The PDK used here is ASAP7 with modified .lib files: the timing, capacitance and power values were changed, while the .lef, .gds and wire RC files are unchanged. All results below are for the modified .lib, and differ from what the original PDK gives.

`src/rtl/vga_pkg.sv`:
```
`default_nettype none
// ============================================================
// vga_pkg : raster timing sets, FSM states and sync flag bundle.
// Rev 1.0
// ============================================================
package vga_pkg;

  // 640x480@60
  localparam int VGA_H_ACTIVE = 640;
  localparam int VGA_H_FP     = 16;
  localparam int VGA_H_SYNC   = 96;
  localparam int VGA_H_BP     = 48;
  localparam int VGA_V_ACTIVE = 480;
  localparam int VGA_V_FP     = 10;
  localparam int VGA_V_SYNC   = 2;
  localparam int VGA_V_BP     = 33;
  localparam bit VGA_H_POL    = 1'b0;
  localparam bit VGA_V_POL    = 1'b0;

  // 800x600@72
  localparam int SVGA_H_ACTIVE = 800;
  localparam int SVGA_H_FP     = 56;
  localparam int SVGA_H_SYNC   = 120;
  localparam int SVGA_H_BP     = 64;
  localparam int SVGA_V_ACTIVE = 600;
  localparam int SVGA_V_FP     = 37;
  localparam int SVGA_V_SYNC   = 6;
  localparam int SVGA_V_BP     = 23;
  localparam bit SVGA_H_POL    = 1'b1;
  localparam bit SVGA_V_POL    = 1'b1;

  typedef enum logic [1:0] {
    IDLE  = 2'd0,
    RUN   = 2'd1,
    DRAIN = 2'd2
  } vga_state_e;

  typedef struct packed {
    logic hs;
    logic vs;
    logic act;
  } vga_flags_t;

endpackage
`default_nettype wire

```
`src/rtl/vga_pix_div.sv`:
```
`default_nettype none
// ============================================================
// vga_pix_div : pixel-tick enable and DAC pixel clock from clk.
// Rev 1.0
// ============================================================
module vga_pix_div #(
  parameter int CLK_DIV = 2
) (
  input  logic clk,
  input  logic rst,
  output logic pix_en_o,
  output logic vga_clk
);

  localparam int DW = (CLK_DIV > 1) ? $clog2(CLK_DIV) : 1;
  localparam logic [DW-1:0] c_last = DW'(CLK_DIV - 1);
  localparam logic [DW-1:0] c_half = DW'(CLK_DIV / 2);
  localparam logic [DW-1:0] c_one  = DW'(1);

  if (CLK_DIV < 2) begin : g_bad_div
    $error("vga_pix_div: CLK_DIV must be at least 2");
  end

  logic [DW-1:0] div_cnt_q, div_cnt_d;
  logic          pix_en_q, pix_en_d;
  logic          vga_clk_q, vga_clk_d;

  // Outputs are registered from the next count so they align with div_cnt itself.
  always_comb begin
    div_cnt_d = (div_cnt_q == c_last) ? '0 : div_cnt_q + c_one;
    pix_en_d  = (div_cnt_d == c_last);
    vga_clk_d = (div_cnt_d >= c_half);
  end

  always_ff @(posedge clk or negedge rst) begin
    if (!rst) begin
      div_cnt_q <= '0;
      pix_en_q  <= 1'b0;
      vga_clk_q <= 1'b0;
    end else begin
      div_cnt_q <= div_cnt_d;
      pix_en_q  <= pix_en_d;
      vga_clk_q <= vga_clk_d;
    end
  end

  assign pix_en_o = pix_en_q;
  assign vga_clk  = vga_clk_q;

endmodule
`default_nettype wire

```
`src/rtl/vga_timing_gen.sv`:
```
`default_nettype none
// ============================================================
// vga_timing_gen : programmable VGA raster timing generator.
//   Build option VGA_FRAME_CNT_EN adds a 16-bit frame counter.
// Rev 1.0
// ============================================================
module vga_timing_gen
  import vga_pkg::*;
#(
  parameter int H_ACTIVE = VGA_H_ACTIVE,
  parameter int H_FP     = VGA_H_FP,
  parameter int H_SYNC   = VGA_H_SYNC,
  parameter int H_BP     = VGA_H_BP,
  parameter int V_ACTIVE = VGA_V_ACTIVE,
  parameter int V_FP     = VGA_V_FP,
  parameter int V_SYNC   = VGA_V_SYNC,
  parameter int V_BP     = VGA_V_BP,
  parameter bit H_POL    = VGA_H_POL,
  parameter bit V_POL    = VGA_V_POL,
  parameter int CLK_DIV  = 2,
  parameter int PIPE_DLY = 0,
  localparam int H_TOTAL = H_ACTIVE + H_FP + H_SYNC + H_BP,
  localparam int V_TOTAL = V_ACTIVE + V_FP + V_SYNC + V_BP,
  localparam int XW      = $clog2(H_TOTAL),
  localparam int YW      = $clog2(V_TOTAL)
) (
  input  logic          clk,
  input  logic          rst,
  input  logic          run_i,
  output logic          pix_en_o,
  output logic          vga_clk,
  output logic [XW-1:0] x_o,
  output logic [YW-1:0] y_o,
  output logic          hsync,
  output logic          vsync,
  output logic          active_o,
  output logic          VGA_BLANK_N,
  output logic          VGA_SYNC_N,
  output logic          line_start_o,
  output logic          frame_start_o,
`ifdef VGA_FRAME_CNT_EN
  output logic [15:0]   frame_cnt_o,
`endif
  output logic          busy_o
);

  localparam logic [XW-1:0] c_x_last     = XW'(H_TOTAL - 1);
  localparam logic [XW-1:0] c_x_one      = XW'(1);
  localparam logic [XW-1:0] c_h_act_last = XW'(H_ACTIVE - 1);
  localparam logic [XW-1:0] c_hs_first   = XW'(H_ACTIVE + H_FP);
  localparam logic [XW-1:0] c_hs_last    = XW'(H_ACTIVE + H_FP + H_SYNC - 1);
  localparam logic [YW-1:0] c_y_last     = YW'(V_TOTAL - 1);
  localparam logic [YW-1:0] c_y_one      = YW'(1);
  localparam logic [YW-1:0] c_v_act_last = YW'(V_ACTIVE - 1);
  localparam logic [YW-1:0] c_vs_first   = YW'(V_ACTIVE + V_FP);
  localparam logic [YW-1:0] c_vs_last    = YW'(V_ACTIVE + V_FP + V_SYNC - 1);

  if (PIPE_DLY < 0 || PIPE_DLY > 7) begin : g_bad_dly
    $error("vga_timing_gen: PIPE_DLY must be in 0..7");
  end

  vga_pix_div #(
    .CLK_DIV (CLK_DIV)
  ) u_pix_div (
    .clk      (clk),
    .rst      (rst),
    .pix_en_o (pix_en_o),
    .vga_clk  (vga_clk)
  );

  vga_state_e    state_q, state_d;
  logic [XW-1:0] x_q, x_d;
  logic [YW-1:0] y_q, y_d;
  logic          line_q, line_d;
  logic          frame_q, frame_d;
  vga_flags_t    flags_q, flags_d;
  vga_flags_t    out_flags;

  // line_q/frame_q mark the tick currently presented; the strobes fire on its pix_en clk.
  always_comb begin
    state_d = state_q;
    x_d     = x_q;
    y_d     = y_q;
    line_d  = line_q;
    frame_d = frame_q;
    if (pix_en_o) begin
      line_d  = 1'b0;
      frame_d = 1'b0;
      case (state_q)
        IDLE: begin
          if (run_i) begin
            state_d = RUN;
            line_d  = 1'b1;
            frame_d = 1'b1;
          end
        end
        RUN, DRAIN: begin
          if (state_q == DRAIN && !run_i && x_q == c_x_last && y_q == c_y_last) begin
            state_d = IDLE;
            x_d     = '0;
            y_d     = '0;
          end else begin
            state_d = run_i ? RUN : DRAIN;
            if (x_q == c_x_last) begin
              x_d     = '0;
              y_d     = (y_q == c_y_last) ? '0 : y_q + c_y_one;
              line_d  = 1'b1;
              frame_d = (y_q == c_y_last);
            end else begin
              x_d = x_q + c_x_one;
            end
          end
        end
        default: begin
          state_d = IDLE;
          x_d     = '0;
          y_d     = '0;
        end
      endcase
    end
  end

  always_comb begin
    flags_d = flags_q;
    if (pix_en_o) begin
      flags_d = '0;
      if (state_d != IDLE) begin
        flags_d.act = (x_d <= c_h_act_last) && (y_d <= c_v_act_last);
        flags_d.hs  = (x_d >= c_hs_first) && (x_d <= c_hs_last);
        flags_d.vs  = (y_d >= c_vs_first) && (y_d <= c_vs_last);
      end
    end
  end

  always_ff @(posedge clk or negedge rst) begin
    if (!rst) begin
      state_q <= IDLE;
      x_q     <= '0;
      y_q     <= '0;
      line_q  <= 1'b0;
      frame_q <= 1'b0;
      flags_q <= '0;
    end else begin
      state_q <= state_d;
      x_q     <= x_d;
      y_q     <= y_d;
      line_q  <= line_d;
      frame_q <= frame_d;
      flags_q <= flags_d;
    end
  end

  if (PIPE_DLY > 0) begin : g_pipe
    vga_flags_t dly_q [PIPE_DLY];
    vga_flags_t dly_d [PIPE_DLY];

    always_comb begin
      dly_d = dly_q;
      if (pix_en_o) begin
        dly_d[0] = flags_q;
        for (int i = 1; i < PIPE_DLY; i++) begin
          dly_d[i] = dly_q[i-1];
        end
      end
    end

    always_ff @(posedge clk or negedge rst) begin
      if (!rst) begin
        for (int i = 0; i < PIPE_DLY; i++) begin
          dly_q[i] <= '0;
        end
      end else begin
        dly_q <= dly_d;
      end
    end

    assign out_flags = dly_q[PIPE_DLY-1];
  end else begin : g_bypass
    assign out_flags = flags_q;
  end

  assign x_o           = x_q;
  assign y_o           = y_q;
  assign hsync         = out_flags.hs ? H_POL : ~H_POL;
  assign vsync         = out_flags.vs ? V_POL : ~V_POL;
  assign active_o      = out_flags.act;
  assign VGA_BLANK_N   = out_flags.act;
  assign VGA_SYNC_N    = 1'b1;
  assign line_start_o  = pix_en_o & line_q;
  assign frame_start_o = pix_en_o & frame_q;
  assign busy_o        = (state_q != IDLE);

`ifdef VGA_FRAME_CNT_EN
  logic [15:0] frame_cnt_q, frame_cnt_d;

  always_comb begin
    frame_cnt_d = frame_start_o ? frame_cnt_q + 16'd1 : frame_cnt_q;
  end

  always_ff @(posedge clk or negedge rst) begin
    if (!rst) begin
      frame_cnt_q <= 16'd0;
    end else begin
      frame_cnt_q <= frame_cnt_d;
    end
  end

  assign frame_cnt_o = frame_cnt_q;
`else
  // Frame counter absent in this build.
`endif

endmodule
`default_nettype wire

```
`config.mk`:
```
export PLATFORM = asap7
export DESIGN_NAME = vga_timing_gen
export DESIGN_NICKNAME = d
export VERILOG_FILES = /design/src/rtl/vga_pkg.sv /design/src/rtl/vga_pix_div.sv /design/src/rtl/vga_timing_gen.sv
export SDC_FILE = /design/constraint.sdc
export NUM_CORES = 1
export LEC_CHECK = 0
export ABC_AREA = 1
export BC_NLDM_LIB_FILES = /design/modified/asap7sc7p5t_AO_RVT_FF_nldm_211120.lib /design/modified/asap7sc7p5t_INVBUF_RVT_FF_nldm_220122.lib /design/modified/asap7sc7p5t_OA_RVT_FF_nldm_211120.lib /design/modified/asap7sc7p5t_SIMPLE_RVT_FF_nldm_211120.lib /design/modified/asap7sc7p5t_SEQ_RVT_FF_nldm_220123.lib
export BUFFER_PORTS_ARGS = -buffer_cell BUFx4_ASAP7_75t_R
export CORE_MARGIN = 1.2
export CORE_UTILIZATION = 50
export CORNER = BC
export CTS_CLUSTER_DIAMETER = 50
export DETAILED_ROUTE_END_ITERATION = 16
export PLACE_DENSITY_LB_ADDON = 0.3
export REMOVE_ABC_BUFFERS = 1
export SETUP_SLACK_MARGIN = 5.0
export SYNTH_ARGS = -nofsm -noshare
export SYNTH_HDL_FRONTEND = slang
export SYNTH_HIERARCHICAL = 1
export SYNTH_MINIMUM_KEEP_SIZE = 0
export SYNTH_SLANG_ARGS = --single-unit
```
`constraint.sdc`:
```
# times in ps, capacitances in fF
create_clock -name clk -period 220 [get_ports clk]
set_clock_uncertainty 5 [all_clocks]
set_input_delay 44 -clock clk [delete_from_list [all_inputs] [get_ports clk]]
set_output_delay 44 -clock clk [all_outputs]
set_load 2 [all_outputs]
```
`asap7_excerpts/config.mk`:
```
# From asap7/config.mk (excerpt)
# The design's config.mk overrides what is set with ?=.
export DONT_USE_CELLS          = *x1p*_ASAP7* *xp*_ASAP7*
export DONT_USE_CELLS          += SDF* ICG*
export IO_PLACER_H             ?= M4
export IO_PLACER_V             ?= M5
export PLACE_DENSITY ?= 0.60
export MIN_ROUTING_LAYER       ?= M2
export MIN_CLK_ROUTING_LAYER   ?= M4
export MAX_ROUTING_LAYER       ?= M7
```
`asap7_excerpts/tech.lef`:
```
# From asap7/lef/asap7_tech_1x_201209.lef (excerpt)
LAYER M2
  TYPE ROUTING ;
  DIRECTION HORIZONTAL ;
  WIDTH 0.018 ;
  PITCH 0.045 0.036 ;
END M2
LAYER M3
  TYPE ROUTING ;
  DIRECTION VERTICAL ;
  PITCH 0.036 ;
  WIDTH 0.018 ;
END M3
LAYER M4
  TYPE ROUTING ;
  DIRECTION HORIZONTAL ;
  PITCH 0.048 ;
  WIDTH 0.024 ;
END M4
LAYER M5
  TYPE ROUTING ;
  DIRECTION VERTICAL ;
  PITCH 0.048 ;
  WIDTH 0.024 ;
END M5
LAYER M6
  TYPE ROUTING ;
  DIRECTION HORIZONTAL ;
  PITCH 0.064 ;
  WIDTH 0.032 ;
END M6
LAYER M7
  TYPE ROUTING ;
  DIRECTION VERTICAL ;
  PITCH 0.064 ;
  WIDTH 0.032 ;
  TYPE ROUTING ;
  DIRECTION VERTICAL ;
END M7
# From asap7/lef/asap7sc7p5t_28_R_1x_220121a.lef (excerpt)
SITE asap7sc7p5t
  CLASS CORE ;
  SIZE 0.054 BY 0.270 ;
END asap7sc7p5t
```
`asap7_excerpts/setRC.tcl`:
```
# From asap7/setRC.tcl (excerpt)
# Resistance in kohm and capacitance in fF, per um of wire. Final timing uses extracted values instead.
set_layer_rc -layer M2 -resistance 4.62311E-02 -capacitance 1.84542E-01
set_layer_rc -layer M3 -resistance 3.63251E-02 -capacitance 1.53955E-01
set_layer_rc -layer M4 -resistance 2.03083E-02 -capacitance 1.89434E-01
set_layer_rc -layer M5 -resistance 1.93005E-02 -capacitance 1.71593E-01
set_layer_rc -layer M6 -resistance 1.18619E-02 -capacitance 1.76146E-01
set_layer_rc -layer M7 -resistance 1.25311E-02 -capacitance 1.47030E-01
set_wire_rc -signal -resistance 3.23151E-02 -capacitance 1.73323E-01
set_wire_rc -clock -resistance 5.13971E-02 -capacitance 1.44549E-01
```
`asap7_excerpts/modified/cells.lib`:
```
/* modified .lib: these are not the original PDK's values */
/* Excerpt of the modified library that the flow read. Cells: for some kinds of gate, the type with
   the most instances after synthesis (run 1). It also covers part of the worst setup path after
   layout (run 1). Some of that path's arcs have their delay table, with only the index points near
   the path's slews and loads. The other tables are samples, cut to their first index points. Units
   and nominal conditions, the same in each file, are given once. Other cells, attributes and tables
   are omitted. */
/* /design/modified/asap7sc7p5t_AO_RVT_FF_nldm_211120.lib (modified) */
library (asap7sc7p5t_AO_RVT_FF_nldm_211120) {
  delay_model : table_lookup;
  capacitive_load_unit (1,ff);
  leakage_power_unit : "1pW";
  time_unit : "1ps";
  voltage_unit : "1V";
  nom_voltage : 0.77;
  lu_table_template (delay_template_7x7_x1) {
    variable_1 : input_net_transition;
    variable_2 : total_output_net_capacitance;
  }
  cell (AO21x1_ASAP7_75t_R) {
    area : 0.08748;
    leakage_power () {
      value : 72.1733;
    }
    pin (Y) {
      direction : output;
      function : "(A1 * A2) + (B)";
      max_capacitance : 46.08;
      timing () {
        related_pin : "A1";
        timing_sense : positive_unate;
        timing_type : combinational;
        cell_rise (delay_template_7x7_x1) {
          index_1 ("5, 10, 20");
          index_2 ("0.72, 1.44, 2.88");
          values ( \
            "11.6902, 13.8468, 17.7096", \
            "12.5226, 14.6827, 18.5404", \
            "13.9008, 16.1004, 19.9991" \
          );
        }
      }
    }
    pin (A1) {
      direction : input;
      capacitance : 0.632408;
    }
    pin (A2) {
      direction : input;
      capacitance : 0.646856;
    }
    pin (B) {
      direction : input;
      capacitance : 0.647152;
    }
  }
}
/* /design/modified/asap7sc7p5t_INVBUF_RVT_FF_nldm_220122.lib (modified) */
library (asap7sc7p5t_INVBUF_RVT_FF_nldm_211120) {
  lu_table_template (delay_template_7x7_x1) {
    variable_1 : input_net_transition;
    variable_2 : total_output_net_capacitance;
  }
  cell (BUFx2_ASAP7_75t_R) {
    area : 0.0729;
    leakage_power () {
      value : 69.5829;
    }
    pin (Y) {
      direction : output;
      function : "A";
      max_capacitance : 92.16;
    }
    pin (A) {
      direction : input;
      capacitance : 0.427011;
    }
  }
  cell (BUFx3_ASAP7_75t_R) {
    area : 0.08748;
    pin (Y) {
      direction : output;
      function : "A";
      max_capacitance : 92.16;
      timing () {
        related_pin : "A";
        timing_sense : positive_unate;
        timing_type : combinational;
        cell_fall (delay_template_7x7_x1) {
          index_1 ("10, 20");
          index_2 ("1.44, 2.88");
          values ( \
            "12.2724, 13.7067", \
            "15.0174, 16.4484" \
          );
        }
      }
    }
    pin (A) {
      direction : input;
      capacitance : 0.5132;
    }
  }
  cell (INVx1_ASAP7_75t_R) {
    area : 0.04374;
    leakage_power () {
      value : 23.8098;
    }
    pin (Y) {
      direction : output;
      function : "!A";
      max_capacitance : 46.08;
    }
    pin (A) {
      direction : input;
      capacitance : 0.594833;
    }
  }
  cell (INVx4_ASAP7_75t_R) {
    area : 0.08748;
    pin (Y) {
      direction : output;
      function : "!A";
      max_capacitance : 184.32;
      timing () {
        related_pin : "A";
        timing_sense : negative_unate;
        timing_type : combinational;
        cell_fall (delay_template_7x7_x1) {
          index_1 ("10, 20, 40, 80");
          index_2 ("2.88, 5.76");
          values ( \
            "5.16264, 7.12586", \
            "6.48839, 9.04939", \
            "8.11851, 11.5782", \
            "10.0443, 14.61" \
          );
        }
      }
    }
    pin (A) {
      direction : input;
      capacitance : 2.25617;
    }
  }
}
/* /design/modified/asap7sc7p5t_OA_RVT_FF_nldm_211120.lib (modified) */
library (asap7sc7p5t_OA_RVT_FF_nldm_211120) {
  lu_table_template (delay_template_7x7_x1) {
    variable_1 : input_net_transition;
    variable_2 : total_output_net_capacitance;
  }
  power_lut_template (power_template_7x7_x1) {
    variable_1 : input_transition_time;
    variable_2 : total_output_net_capacitance;
  }
  cell (OAI21x1_ASAP7_75t_R) {
    area : 0.11664;
    leakage_power () {
      value : 97.0691;
    }
    pin (Y) {
      direction : output;
      function : "(!A1 * !A2) + (!B)";
      max_capacitance : 46.08;
      timing () {
        related_pin : "A1";
        timing_sense : negative_unate;
        timing_type : combinational;
        cell_rise (delay_template_7x7_x1) {
          index_1 ("5, 10, 20, 40");
          index_2 ("1.44, 2.88, 5.76");
          values ( \
            "7.44123, 10.3327, 16.063", \
            "8.59201, 11.4923, 17.1993", \
            "10.9001, 14.0069, 19.7604", \
            "14.112, 18.0994, 24.8282" \
          );
        }
      }
      internal_power () {
        related_pin : "B";
        when : "(!A1 * A2)";
        rise_power (power_template_7x7_x1) {
          index_1 ("5, 10");
          index_2 ("0.72, 1.44, 2.88");
          values ( \
            "0.421431, 0.42958, 0.440914", \
            "0.411668, 0.416585, 0.426975" \
          );
        }
      }
    }
    pin (A1) {
      direction : input;
      capacitance : 1.31356;
    }
    pin (A2) {
      direction : input;
      capacitance : 1.14366;
    }
    pin (B) {
      direction : input;
      capacitance : 1.46162;
    }
  }
}
/* /design/modified/asap7sc7p5t_SIMPLE_RVT_FF_nldm_211120.lib (modified) */
library (asap7sc7p5t_SIMPLE_RVT_FF_nldm_250407) {
  lu_table_template (delay_template_7x7) {
    variable_1 : input_net_transition;
    variable_2 : total_output_net_capacitance;
  }
  power_lut_template (power_template_7x7) {
    variable_1 : input_transition_time;
    variable_2 : total_output_net_capacitance;
  }
  cell (AND3x1_ASAP7_75t_R) {
    area : 0.08748;
    cell_leakage_power : 61.903;
    leakage_power () {
      value : 61.903;
    }
    pin (Y) {
      direction : output;
      function : "(A * B * C)";
      max_capacitance : 46.08;
      timing () {
        related_pin : "A";
        timing_sense : positive_unate;
        timing_type : combinational;
        cell_rise (delay_template_7x7) {
          index_1 ("5, 10");
          index_2 ("0.72, 1.44");
          values ( \
            "19.7223, 22.9277", \
            "21.2946, 24.4822" \
          );
        }
      }
    }
    pin (A) {
      direction : input;
      capacitance : 0.594523;
    }
    pin (B) {
      direction : input;
      capacitance : 0.557327;
    }
    pin (C) {
      direction : input;
      capacitance : 0.587329;
    }
  }
  cell (NAND2x1_ASAP7_75t_R) {
    area : 0.08748;
    cell_leakage_power : 47.4648;
    leakage_power () {
      value : 47.4648;
    }
    pin (Y) {
      direction : output;
      function : "(!A) + (!B)";
      max_capacitance : 46.08;
    }
    pin (A) {
      direction : input;
      capacitance : 1.03582;
    }
    pin (B) {
      direction : input;
      capacitance : 1.03733;
    }
  }
  cell (NAND2x2_ASAP7_75t_R) {
    area : 0.1458;
    pin (Y) {
      direction : output;
      function : "(!A) + (!B)";
      max_capacitance : 92.16;
      timing () {
        related_pin : "A";
        timing_sense : negative_unate;
        timing_type : combinational;
        cell_rise (delay_template_7x7) {
          index_1 ("5, 10, 20, 40");
          index_2 ("1.44, 2.88, 5.76");
          values ( \
            "8.01032, 10.1087, 14.1818", \
            "9.72256, 11.8336, 15.9327", \
            "12.7142, 15.2411, 19.5176", \
            "17.0325, 20.2823, 25.8589" \
          );
        }
      }
    }
    pin (A) {
      direction : input;
      capacitance : 2.01513;
    }
    pin (B) {
      direction : input;
      capacitance : 2.13289;
    }
  }
  cell (NOR2x1_ASAP7_75t_R) {
    area : 0.08748;
    cell_leakage_power : 53.2126;
    leakage_power () {
      value : 53.2126;
    }
    pin (Y) {
      direction : output;
      function : "(!A * !B)";
      max_capacitance : 46.08;
      internal_power () {
        related_pin : "B";
        rise_power (power_template_7x7) {
          index_1 ("5, 10, 20");
          index_2 ("0.72, 1.44, 2.88");
          values ( \
            "0.390461, 0.399484, 0.406742", \
            "0.380428, 0.387911, 0.397773", \
            "0.378655, 0.382452, 0.388741" \
          );
        }
      }
    }
    pin (A) {
      direction : input;
      capacitance : 0.882446;
    }
    pin (B) {
      direction : input;
      capacitance : 0.894394;
    }
  }
  cell (NOR2x2_ASAP7_75t_R) {
    area : 0.1458;
    pin (Y) {
      direction : output;
      function : "(!A * !B)";
      max_capacitance : 92.16;
      timing () {
        related_pin : "A";
        timing_sense : negative_unate;
        timing_type : combinational;
        cell_fall (delay_template_7x7) {
          index_1 ("10, 20");
          index_2 ("2.88, 5.76");
          values ( \
            "13.7544, 18.4211", \
            "17.4468, 22.6298" \
          );
        }
      }
    }
    pin (A) {
      direction : input;
      capacitance : 1.70773;
    }
    pin (B) {
      direction : input;
      capacitance : 1.80353;
    }
  }
  cell (OR2x2_ASAP7_75t_R) {
    area : 0.08748;
    cell_leakage_power : 114.275;
    leakage_power () {
      value : 114.275;
    }
    pin (Y) {
      direction : output;
      function : "(A) + (B)";
      max_capacitance : 92.16;
      timing () {
        related_pin : "A";
        timing_sense : positive_unate;
        timing_type : combinational;
        cell_rise (delay_template_7x7) {
          index_1 ("5, 10");
          index_2 ("1.44, 2.88, 5.76");
          values ( \
            "15.7121, 18.3029, 22.8702", \
            "17.4288, 20.013, 24.5887" \
          );
        }
      }
    }
    pin (A) {
      direction : input;
      capacitance : 0.631531;
    }
    pin (B) {
      direction : input;
      capacitance : 0.629246;
    }
  }
  cell (TIEHIx1_ASAP7_75t_R) {
    area : 0.04374;
    cell_leakage_power : 0.89944;
    leakage_power () {
      value : 0.89944;
    }
    pin (H) {
      direction : output;
      function : "1";
    }
  }
  cell (XOR2x2_ASAP7_75t_R) {
    area : 0.16038;
    cell_leakage_power : 200.304;
    leakage_power () {
      value : 200.304;
    }
    pin (Y) {
      direction : output;
      function : "(A * !B) + (!A * B)";
      max_capacitance : 92.16;
      timing () {
        related_pin : "A";
        timing_sense : non_unate;
        timing_type : combinational;
        cell_rise (delay_template_7x7) {
          index_1 ("5, 10, 20");
          index_2 ("1.44, 2.88");
          values ( \
            "24.6444, 27.4026", \
            "26.2099, 28.9724", \
            "28.9324, 31.6973" \
          );
        }
      }
    }
    pin (A) {
      direction : input;
      capacitance : 0.716995;
    }
    pin (B) {
      direction : input;
      capacitance : 0.778853;
    }
  }
}
/* /design/modified/asap7sc7p5t_SEQ_RVT_FF_nldm_220123.lib (modified) */
library (asap7sc7p5t_SEQ_RVT_FF_nldm_220123) {
  lu_table_template (delay_template_7x7) {
    variable_1 : input_net_transition;
    variable_2 : total_output_net_capacitance;
  }
  power_lut_template (passive_power_template_7x1) {
    variable_1 : input_transition_time;
  }
  cell (DFFASRHQNx1_ASAP7_75t_R) {
    area : 0.37908;
    leakage_power () {
      value : 118.216;
    }
    pin (QN) {
      direction : output;
      function : "IQN";
      max_capacitance : 46.08;
      timing () {
        related_pin : "CLK";
        timing_sense : non_unate;
        timing_type : rising_edge;
        cell_rise (delay_template_7x7) {
          index_1 ("20, 40");
          index_2 ("2.88, 5.76");
          values ( \
            "48.5195, 57.8113", \
            "52.2906, 61.5818" \
          );
        }
      }
    }
    pin (CLK) {
      direction : input;
      capacitance : 0.538373;
      internal_power () {
        when : "(!D * !RESETN * !SETN * !QN)";
        rise_power (passive_power_template_7x1) {
          index_1 ("5, 10, 20");
          values ( \
            "0.30774, 0.303287, 0.298974" \
          );
        }
      }
    }
    pin (D) {
      direction : input;
      capacitance : 0.667069;
    }
    pin (RESETN) {
      direction : input;
      capacitance : 0.859113;
    }
    pin (SETN) {
      direction : input;
      capacitance : 1.24597;
    }
    ff (IQN,IQNN) {
      clear : "!SETN";
      clocked_on : "CLK";
      next_state : "!D";
      preset : "!RESETN";
    }
  }
}
```
# results with the modified .lib
== Cells and area after synthesis (run 1), for the excerpt's cell types ==
{| class="wikitable"
|+ Cells by type
! library cell !! number !! area of all instances (um2)
|-
| DFFASRHQNx1 || 28 || 10.614
|-
| INVx1 || 28 || 1.225
|-
| OAI21x1 || 21 || 2.449
|-
| NOR2x1 || 21 || 1.837
|-
| AO21x1 || 20 || 1.750
|-
| NAND2x1 || 18 || 1.575
|-
| NOR2x2 || 13 || 1.895
|-
| NAND2x2 || 9 || 1.312
|-
| BUFx2 || 8 || 0.583
|-
| OR2x2 || 6 || 0.525
|-
| AND3x1 || 3 || 0.262
|-
| INVx4 || 3 || 0.262
|-
| XOR2x2 || 2 || 0.321
|-
| BUFx3 || 2 || 0.175
|-
| TIEHIx1 || 2 || 0.087
|-
| types not in the excerpt (21) || 55 || 6.926
|-
| total || 239 || 31.799
|}

== Cell delays on the worst setup path of the routed design (run 1) ==
Loads are pin plus wire capacitance. Wire resistance can move a delay away from a plain table lookup.

* Path kind: register to register
* Launch clock arrival: 33.0 ps

{| class="wikitable"
|+ Arcs
! library cell !! arc !! transitions !! input wire delay (ps) !! input slew (ps) !! fanout !! output load (fF) !! arc delay (ps)
|-
| DFFASRHQNx1 || CLK -> QN || rise -> rise || 0.0 || 31.1 || 2 || 3.38 || 52.2
|-
| INVx5 || A -> Y || rise -> fall || 0.1 || 29.5 || 2 || 2.64 || 6.4
|-
| NAND2x2 || A -> Y || fall -> rise || 0.3 || 8.1 || 3 || 4.87 || 13.8
|-
| INVx4 || A -> Y || rise -> fall || 0.5 || 20.8 || 3 || 5.42 || 8.5
|-
| NAND2x2 || A -> Y || fall -> rise || 0.6 || 11.5 || 2 || 2.61 || 11.9
|-
| NOR2x2 || A -> Y || rise -> fall || 0.2 || 16.9 || 4 || 3.29 || 16.9
|-
| BUFx3 || A -> Y || fall -> fall || 0.2 || 19.4 || 1 || 1.11 || 14.5
|-
| NAND2x1 || B -> Y || fall -> rise || 0.1 || 5.0 || 2 || 1.81 || 9.6
|-
| NOR2x1 || B -> Y || rise -> fall || 0.1 || 16.5 || 1 || 1.36 || 13.8
|-
| OAI21x1 || A1 -> Y || fall -> rise || 0.1 || 16.5 || 2 || 2.20 || 11.6
|-
| NAND3x1 || B -> Y || rise -> fall || 0.2 || 15.6 || 1 || 1.16 || 9.5
|-
| NOR2x1 || B -> Y || fall -> rise || 0.1 || 12.9 || 1 || 2.32 || 16.7
|-
| NAND3x1 || A -> Y || rise -> fall || 0.5 || 24.3 || 1 || 1.30 || 10.4
|-
| OAI21x1 || A2 -> Y || fall -> rise || 0.2 || 14.8 || 1 || 1.08 || 8.3
|}

* Arrival time: 240.4 ps
* Required time: 236.7 ps
* Path slack: -3.7 ps

# results with the modified .lib
==> summary.txt, run 1 <==
STA
  – Unrepaired setup endpoints after global routing: true
  – Setup violations, final: 3
  – Final worst slack: -3.71 ps
  – Final Hold Fails: 0
  – Final max-slew violation count: 0
  – Max Fclk: 4470 MHz
  – Slew @ Worst Pin: 71.1 ps
  – Slew Limit Headroom: 77.8%
  – Setup TNS: -9.29 ps
  – Tmin final: ~220 ps
  – Final Cycle Share: 102%

Power and ir drop
  – Net Switching: 286 uW
  – VDD IR max: approximately 3.9 mV
  – Reg power frac: 28.3%
  – Pwr Density: roughly 13000 mW/mm^2
  – Clock share of power: 12.0%
  – Comb power frac: 59.7%
  – Switching Share: between 40% and 50%
  – Leak pwr: roughly 24 nW
  – Cell Int Power: 315 uW

Synthesis
  – XOR/XNOR share of the synthesized area: 2.06%
  – Mapped Area: 31.8 um^2
  – Async SR Flop Fraction: 100%
  – Synth top cells by count: 28 x DFFASRHQNx1, 28 x INVx1, 21 x NOR2x1, 21 x OAI21x1, 20 x AO21x1
  – Sequential-to-total area share from yosys stat: between 30 and 40%
  – Mean Syn Cell Area: ~0.13 um^2
  – Largest family of logic cells by synthesized area: simple AND/OR/NAND/NOR gates
  – Synth top area share: 33.4%
  – Compound-Gate Fraction of Synth Area: 22.2%
  – Main synth FF type: DFFASRHQNx1
  – Simple-gate share of the synthesized area: 30.1%
  – Adder-Cell Fraction of Synth Area: 0%
  – Syn Inst Count: about 240
  – Syn. warnings: 33
  – Flops & latches, synth: 28
  – Cell taking the most area after synthesis: DFFASRHQNx1
  – Synth top area cells: DFFASRHQNx1 33%, OAI21x1 7.7%, NOR2x2 6.0%
  – Count of cell types in the netlist: 36

CTS
  – Clock sink count: 28
  – CTS tree: built
  – Worst-Skew Late Latency: roughly 34 ps
  – Htree depth: 1
  – Max clock buf depth: 2
  – CTS clock-pin slew for the worst setup and hold paths: about 31 ps
  – Cts bufs inserted: 3
  – CTS Root Cell: BUFx2

Flow run
  – Max-Cap Viols: 0

Critical path
  – Worst EP arrival: between 200 and 250 ps
  – Critical Path Sink Type: flip-flop
  – CP Class: reg2reg
  – Slowest cell delay on critical path: 52 ps
  – WP data required: around 240 ps
  – Max FO, Critical Path: 4
  – Worst setup SP type: flip-flop
  – Bufs and invs on worst path: 3
  – Cell Chain, Critical Path: INVx5 > NAND2x2 > INVx4 > NAND2x2 > NOR2x2 > BUFx3 > NAND2x1 > NOR2x1 > OAI21x1 > NAND3x1 > NOR2x1 > NAND3x1 > OAI21x1
  – Slowest cell on crit path: DFFASRHQNx1
  – CP delay by family, top: simple AND/OR/NAND/NOR gates

Global route
  – Vias in the first global route: roughly 2300
  – Gr usage total: 7.59%
  – Grt ovf: 0
  – First-pass GRT wire length: approximately 1100 um
  – Largest net degree at the start of global routing: 29

Final layout
  – Ant diodes: 0
  – Area Overhead vs Synth: 40.0%
  – Fillers: just over 300
  – Net count, final: 371
  – Layout Utilization: 74.7%
  – Share of layout cells above drive strength 1: roughly 50%

Routing
  – M2 Wirelength: ~240 um
  – DRT Pass-1 Iters: 2
  – Final ANT Viol Nets: 0
  – DR WL M3: 353 um
  – DRC Markers: 0
  – DRT Wirelength: ~680 um
  – Routed vias: roughly 2500
  – Routed wl M4: 68 um
  – 1st-iter DRT viols: 42
  – Drt wl/cell: 1.61 um
  – Vias per inst: ~6.0

Floorplanning
  – Die width: 10.4 um
  – Top Ports: 33
  – Row cnt: 28
  – Die area: 108 um^2
  – Die height: 10.4 um
  – Initial Utilization: 53.4%
  – Core area: 59.6 um^2

Placement
  – IO Port Bufs: 31
  – HPWL Detailed: 507 um
  – Routability cong.: around 0.54

Outcome
  – Status: complete, but fails checks
  – Failing checks: setup timing

Worst hold path
  – Worst min-delay path category: in2async
-- path summary, 6_finish.rpt --
| kind | start | depth (start not counted) | endpoint | slack [ps] |
|---|---|---|---|---|
| setup / recovery | x_o[0] | 13 | flags_q[1] | -4 |
| hold / removal | rst | 1 | y_o[8] | 3 |
| setup reg to reg | x_o[0] | 13 | flags_q[1] | -4 |
| hold reg to reg | u_pix_div/pix_en_o | 0 | u_pix_div/pix_en_o | 28 |
| max in group asynchronous | rst | 1 | x_o[8] | 182 |
| min in group clk | u_pix_div/pix_en_o | 0 | u_pix_div/pix_en_o | 28 |
-- layout make-up --
type                       instances  area (um^2)  area share, %
multi-input combinational        149         17.9           40.2
sequential                        28         10.6           23.8
timing repair buffer             109         10.2           23.0
inverter                          48         2.67           5.99
tap                               56         1.63           3.67
tie                               29         1.27           2.85
clock buffer                       3        0.219          0.491
-- cell families (layout without fill, tap and decap cells) --
kind of cell | Yosys count | count (layout)
buffers and inverters | 60 | 160
and+or+nand+nor | 83 | 83
DFF | 28 | 28
AOI/OAI and AO/OA | 62 | 62
other | 2 | 29
xor gates and xnor gates | 4 | 4
-- power by group through the flow --
| stage | registers, mW | logic [mW] | clock network, mW |
|---|---|---|---|
| floorplan | 0.183 | 0.191 | 0 |
| global placement | 0.178 | 0.293 | 0 |
| detailed placement | 0.179 | 0.297 | 0 |
| CTS | 0.174 | 0.327 | 0.0733 |
| global route | 0.172 | 0.374 | 0.0784 |
| finish | 0.170 | 0.358 | 0.0724 |
-- what timing repair did --
item	in CTS	in global routing
setup buffers	12	19
pin swaps	13	24
hold buffers	0	0
gates resized for setup	3	9
setup endpoints to repair	3	7
-- worst reg2reg max path, stage delays in order (launching register included) --
cell and delay, ps:
DFFASRHQNx1 52, INVx5 7, NAND2x2 14, INVx4 9
NAND2x2 12, NOR2x2 17, BUFx3 15, NAND2x1 10
NOR2x1 14, OAI21x1 12, NAND3x1 10, NOR2x1 17
NAND3x1 11, OAI21x1 8
-- registers in the layout, summed over array words and instances (netlist names) --
register            count
u_pix_div/pix_en_o      1
state_q                 2
x_o                    10
VGA_BLANK_N             1
flags_q                 2
line_q                  1
y_o                    10
frame_q                 1
-- placed cells by master, fill, tap and decap left out --
master / count
INVx5: 1
INVx8: 1
INVx4: 3
OA31x2: 2
NOR2x1: 19
BUFx6f: 4
AO31x2: 1
OA211x2: 1
XOR2x2: 2
NAND2x2: 13
AO21x1: 20
NOR3x2: 1
NAND3x1: 6
BUFx4: 31
AND3x1: 3
INVx1: 27
AOI22x1: 1
NAND2x1: 14
OR4x1: 2
DFFASRHQNx1: 28
INVx2: 13
OAI22x1: 4
OR2x2: 6
OAI21x1: 21
TIEHIx1: 29
OA21x2: 3
XNOR2x2: 1
BUFx3: 74
OR3x1: 1
BUFx2: 3
AO32x1: 4
INVx3: 3
NAND3x2: 3
NOR2x2: 15
AOI21x1: 5
XOR2x1: 1
-- stage by stage --
step | cell area, um^2 | worst slack (ps) | std cells | hold slack, ps | power, mW
after floorplan | 31.8 | -22.4 | 254 | 22.8 | 0.374
after global placement | 40.9 | -4.60 | 389 | 28.2 | 0.472
after detailed placement | 40.9 | -6.47 | 389 | 28.5 | 0.476
after CTS | 42.4 | -3.95 | 404 | 8.01 | 0.574
after global routing | 44.5 | -12.8 | 422 | 6.47 | 0.624
final | 44.5 | -3.71 | 422 | 2.86 | 0.601
-- per-layer routing --
layer | up-vias | track usage, % | part of all wire [%]
M6 | 0 | 0 | 0
M5 | 0 | 2.14 | 2.8
M4 | 23 | 1.74 | 10
M1 | 971 | - | -
M7 | - | 0 | 0
M3 | 153 | 15.4 | 52
M2 | 1382 | 17.4 | 35
(Power assumes the default switching activity.)
==> inputs of run 2 (changes only) <==
REMOVE_ABC_BUFFERS = default   (was 1)
# results with the modified .lib
==> run 2 against run 1 <==
The flow still finishes with violations (setup timing). Die area is the same. Cell area is 3.4% lower. Via count is 5.4% lower. Non-clock buffer count decreased by 16.
==> summary.txt, run 2 (synthesis gave the netlist of run 1 again) <==
CTS
  – Worst-Skew Late Latency: 35 ps (+2 ps)
  – CTS clock-pin slew for the worst setup and hold paths: 36 ps (+5 ps)
  – Max clock buf depth: 2 (unchanged)
  – Cts hold-fix bufs: 0 (unchanged)
  – CTS Root Cell: BUFx2
  – CTS tree: built
  – Cts bufs inserted: 3 (unchanged)
  – Clock sink count: 28 (unchanged)
  – Htree depth: 1 (unchanged)

Placement
  – Routability cong.: 0.562 (+4.5%)
  – Placed insts: 385 (-1.0%)
  – IO Port Bufs: 31 (unchanged)
  – Worst slack at placement: 0.508 ps (+6.98 ps)
  – HPWL Detailed: 499 um (-1.6%)
  – DP Area: 40.8 um^2 (-0.32%)

Critical path
  – Critical Path Sink Type: flip-flop
  – Reg2reg path depth: 13 (unchanged)
  – Worst EP arrival: 243 ps (+3 ps)
  – Bufs and invs on worst path: 3 (unchanged)
  – Slowest cell delay on critical path: 54 ps (about the same)
  – Reg2reg setup slack: -5 ps (-2 ps)
  – Worst r2r dst: VGA_BLANK_N
  – CP Class: reg2reg
  – Cell Chain, Critical Path: INVx5 > NAND2x2 > INVx4 > NAND3x2 > NOR2x2 > NAND2x2 > NOR2x2 > AOI21x1 > OR2x2 > INVx3 > AOI21x1 > OAI21x1 > OAI21x1
  – WP data required: 238 ps (about the same)
  – CP delay by family, top: simple AND/OR/NAND/NOR gates
  – Max FO, Critical Path: 4 (unchanged)
  – FF-to-FF Start: x_o[0]
  – Slowest cell on crit path: DFFASRHQNx1
  – Worst setup SP type: flip-flop

STA
  – Slew Limit Headroom: 84.8% (+7.0 points)
  – Hold WS: 6.34 ps (+3.49 ps)
  – Setup TNS: -12.7 ps (-3.44 ps)
  – Slew @ Worst Pin: 48.6 ps (-22.5 ps)
  – Final Cycle Share: 102% (+0.74 points)
  – Unrepaired setup endpoints after global routing: true
  – Final max-slew violation count: 0 (unchanged)
  – Final worst slack: -5.35 ps (-1.64 ps)
  – Tmin final: 225 ps (+1.64 ps)
  – Final Hold Fails: 0 (unchanged)
  – Max Fclk: 4440 MHz (-0.73%)
  – Setup violations, final: 3 (unchanged)

Worst hold path
  – Worst min-delay path category: in2async

Global route
  – GRT M4 Usage: 1.63% (-0.11 points)
  – First-pass GRT wire length: 1040 um (-3.9%)
  – M2 Use GR: 16.9% (-0.52 points)
  – Busiest grt layer: M2
  – Vias in the first global route: 2278 (+0.18%)
  – GR Util M3: 14.7% (-0.68 points)
  – Gr usage total: 7.28% (-0.30 points)
  – Grt ovf: 0 (unchanged)
  – Largest net degree at the start of global routing: 29 (unchanged)

Floorplanning
  – Die area: 108 um^2 (unchanged)
  – Die width: 10.4 um (unchanged)
  – Top Ports: 33 (unchanged)
  – Initial Utilization: 53.4% (unchanged)
  – Row cnt: 28 (unchanged)
  – Die height: 10.4 um (unchanged)
  – Core area: 59.6 um^2 (unchanged)

Final layout
  – Most common cell after layout, fill and taps aside: BUFx3
  – Commonest cells after routing, fill and taps aside: 60 x BUFx3, 31 x BUFx4, 29 x TIEHIx1
  – Fillers: 328 (+6.5%)
  – Final cell count without fillers: 407 (-3.6%)
  – Area Overhead vs Synth: 35.3%
  – Net count, final: 355 (-4.3%)
  – Layout Utilization: 72.2% (-2.5 points)
  – Ant diodes: 0 (unchanged)
  – Share of layout cells above drive strength 1: 47.0% (-2.4 points)
  – Fin area: 43.0 um^2 (-3.4%)

Outcome
  – Failing checks: setup timing
  – Status: complete, but fails checks

Power and ir drop
  – Net Switching: 281 uW (-2.0%)
  – Pwr Density: 13500 mW/mm^2 (+0.19%)
  – Clock share of power: 13.3% (+1.3 points)
  – Reg power frac: 28.8% (+0.5 points)
  – Power Total: 582 uW (-3.2%)
  – Switching Share: 48.2% (+0.62 points)
  – Leak pwr: 22.6 nW (-7.3%)
  – Cell Int Power: 301 uW (-4.4%)
  – Comb power frac: 57.9% (-1.8 points)
  – VDD IR max: 3.90 mV (+0.83%)

Flow run
  – Max-Cap Viols: 0 (unchanged)

Routing
  – DRC Markers: 0 (unchanged)
  – DRT Pass-1 Iters: 4 (+2)
  – DRT Wirelength: 631 um (-7.2%)
  – Routed vias: 2392 (-5.4%)
  – Drt wl/cell: 1.55 um (-3.8%)
  – 1st-iter DRT viols: 44 (+4.8%)
  – Final ANT Viol Nets: 0 (unchanged)
  – Vias per inst: 5.88 (-1.9%)
-- run 2: layout make-up --
type                    count  area (um^2)  share of cell area, %
flip-flops and latches     28         10.6                   24.7
well taps                  56         1.63                   3.80
multi-input cells         149         17.8                   41.5
clock inverters             1       0.0583                  0.136
tie cells                  29         1.27                   2.95
repair buffers             93         8.70                   20.2
clock buffers               3        0.219                  0.508
inverters                  48         2.68                   6.24
-- run 2: what timing repair did --
item                                   4_1_cts  5_1_grt
endpoints found under the hold margin        0        0
setup buffers                                6       12
pin swaps                                    8       24
gates resized for setup                      2        4
setup endpoints to repair                    3        6
-- run 2: power groups by stage --
stage	clock network [mW]	logic, mW	registers (mW)
floorplan	0	0.216	0.177
global placement	0	0.302	0.175
detailed placement	0	0.304	0.175
CTS	0.0785	0.329	0.169
global route	0.0833	0.351	0.169
finish	0.0771	0.337	0.168
-- run 2: routing by layer --
layer,wire [um],part of all wire (%),vias up
M1,-,-,941
M2,242,38,1311
M3,318,50,117
M4,54,8.6,23
M5,16,2.5,0
M6,0,0,0
M7,0,0,-
-- run 2: worst register-to-register path: stages (launching register included) --
cell         delay, ps
DFFASRHQNx1         54
INVx5                7
NAND2x2             14
INVx4                9
NAND3x2             14
NOR2x2              15
NAND2x2             17
NOR2x2              16
AOI21x1             11
OR2x2               19
INVx3                6
AOI21x1             10
OAI21x1              8
OAI21x1              7
-- run 2: worst max-delay path by stage --
stage	from	endpoint	slack, ps	depth (start not counted)
after floorplan	x_o[0]	flags_q[2]	-6	14
after global placement	x_o[2]	VGA_BLANK_N	1	12
after detailed placement	x_o[0]	flags_q[2]	0.5	14
after CTS	x_o[2]	flags_q[2]	-3	13
after global routing	x_o[0]	flags_q[1]	-13	13
final	x_o[0]	VGA_BLANK_N	-5	13
==> inputs of run 3 (changes only) <==
BUFFER_PORTS_ARGS = -buffer_cell BUFx2_ASAP7_75t_R   (was -buffer_cell BUFx4_ASAP7_75t_R)
# results with the modified .lib
==> run 3 against run 2 <==
The flow still finishes with violations (setup timing). Power fell by 3.1%. Hold slack improved by 5.5 ps. Clock-buffer cell count did not move. Via count fell by 0.50%.
==> summary.txt, run 3 (synthesis gave the netlist of run 1 again) <==
Outcome
  – Status: complete, but fails checks
  – Failing checks: setup timing

Routing
  – Final ANT Viol Nets: 0 (unchanged)
  – 1st-iter DRT viols: 37 (-16%)
  – Routed vias: 2380 (-0.50%)
  – Vias per inst: 5.92 (+0.74%)
  – Drt wl/cell: 1.53 um (-1.3%)
  – DRT Wirelength: 615 um (-2.5%)
  – DRT Pass-1 Iters: 4 (unchanged)
  – DRC Markers: 0 (unchanged)

Final layout
  – Share of layout cells above drive strength 1: 46.0% (-1.1 points)
  – Commonest cells after routing, fill and taps aside: 55 x BUFx3, 34 x BUFx2, 29 x TIEHIx1
  – Net count, final: 351 (-1.1%)
  – Most common cell after layout, fill and taps aside: BUFx3
  – Ant diodes: 0 (unchanged)
  – Area Overhead vs Synth: 31.1%
  – Final cell count without fillers: 402 (-1.2%)
  – Fin area: 41.7 um^2 (-3.1%)
  – Layout Utilization: 69.9% (-2.2 points)

STA
  – Final Cycle Share: 102% (-0.34 points)
  – Final worst slack: -4.60 ps (+0.743 ps)
  – Setup violations, final: 2 (-1)
  – Slew Limit Headroom: 72.4% (-12 points)
  – Slew @ Worst Pin: 88.2 ps (+39.6 ps)
  – Hold WS: 11.8 ps (+5.45 ps)
  – Tmin final: 225 ps (-0.743 ps)
  – Unrepaired setup endpoints after global routing: true
  – Final max-slew violation count: 0 (unchanged)
  – Final Hold Fails: 0 (unchanged)
  – Max Fclk: 4450 MHz (+0.33%)

Critical path
  – Max FO, Critical Path: 4 (unchanged)
  – Worst r2r dst: flags_q[2]
  – Worst setup SP type: flip-flop
  – WP data required: 239 ps (about the same)
  – Reg2reg setup slack: -5 ps (about the same)
  – Reg2reg path depth: 13 (unchanged)
  – FF-to-FF Start: x_o[0]
  – Worst EP arrival: 243 ps (about the same)
  – CP Class: reg2reg
  – Critical Path Sink Type: flip-flop

CTS
  – Worst-Skew Late Latency: 34 ps (about the same)
  – CTS clock-pin slew for the worst setup and hold paths: 32 ps (-4 ps)
  – Cts bufs inserted: 3 (unchanged)
  – CTS tree: built
  – Cts hold-fix bufs: 0 (unchanged)
  – CTS Root Cell: BUFx2
  – Clock sink count: 28 (unchanged)
  – Htree depth: 1 (unchanged)
  – Max clock buf depth: 2 (unchanged)

Worst hold path
  – Worst min-delay path category: in2async

Floorplanning
  – Core area: 59.6 um^2 (unchanged)
  – Top Ports: 33 (unchanged)
  – Row cnt: 28 (unchanged)
  – Die width: 10.4 um (unchanged)
  – Die area: 108 um^2 (unchanged)
  – Initial Utilization: 53.4% (unchanged)
  – Die height: 10.4 um (unchanged)

Placement
  – DP Area: 39.9 um^2 (-2.2%)
  – IO Port Bufs: 31 (unchanged)
  – Worst slack at placement: -1.51 ps (-2.02 ps)
  – HPWL Detailed: 488 um (-2.1%)
  – Routability cong.: 0.567 (+0.93%)
  – Placed insts: 385 (unchanged)

Global route
  – Vias in the first global route: 2246 (-1.4%)
  – First-pass GRT wire length: 1020 um (-1.8%)
  – Gr usage total: 7.19% (-0.091 points)
  – Largest net degree at the start of global routing: 29 (unchanged)
  – Grt ovf: 0 (unchanged)

Power and ir drop
  – Pwr Density: 13500 mW/mm^2 (about the same)
  – Leak pwr: 21.1 nW (-6.4%)
  – VDD IR max: 4.01 mV (+2.9%)

Flow run
  – Max-Cap Viols: 0 (unchanged)
-- run 3: cell count changes in the layout (fill, tap and decap cells not counted), sizes merged --
cell  before  now
BUF       96   92
INV       49   48
-- run 3: worst max-delay path: stages (launching register included) --
cell and delay [ps]:
DFFASRHQNx1 53, INVx5 7, NAND2x2 12, INVx4 9
NAND3x2 13, NOR2x2 17, NAND2x2 18, NOR2x2 16
BUFx3 14, OAI22x1 9, OAI21x1 11, NOR2x2 11
NAND2x1 8, OAI21x1 7
-- run 3: layout make-up --
class	instances	area, um^2
Inverter	48	2.67
Timing Repair Buffer	89	7.51
Tap cell	56	1.63
Multi-Input combinational cell	149	17.8
Fill cell	327	17.9
Sequential cell	28	10.6
Clock buffer	3	0.219
Tie cell	29	1.27
-- run 3: per-layer routing --
layer  GRT usage [%]  wire (um)  vias up
M1                 -          -      933
M2              16.9        237     1288
M3              14.2        303      136
M4              1.48         53       23
M5              2.34         20        0
M6                 0          0        0
M7                 0          0        -
-- run 3: how the worst max path moves through the flow --
| stage | start | to | slack, ps | cells after the start |
|---|---|---|---|---|
| 2_1_floorplan | x_o[0] | flags_q[2] | -6 | 14 |
| 3_3_place_gp | x_o[2] | flags_q[1] | 0.4 | 12 |
| 3_5_place_dp | x_o[2] | flags_q[1] | -2 | 12 |
| 4_1_cts | x_o[0] | flags_q[2] | -2 | 14 |
| 5_1_grt | x_o[0] | flags_q[2] | -11 | 13 |
| 6_report | x_o[0] | flags_q[2] | -5 | 13 |
-- run 3: power breakdown --
group	internal (mW)	total, mW	switching [mW]
Sequential	0.149	0.167	0.0183
Combinational	0.125	0.324	0.199
Clock	0.0140	0.0730	0.0590
Total	0.288	0.564	0.276
-- run 3: stage by stage --
step,setup TNS (ps),power (mW)
detailed placement,-3.01,0.468
global placement,0,0.465
global route,-31.1,0.587
finish,-7.80,0.564
CTS,-5.09,0.561
floorplan,-8.04,0.393
-- run 3: what timing repair did --
action	CTS	global route
resized for setup	3	2
setup buffers	7	7
endpoints found under the setup margin	3	7
pin swaps	12	13
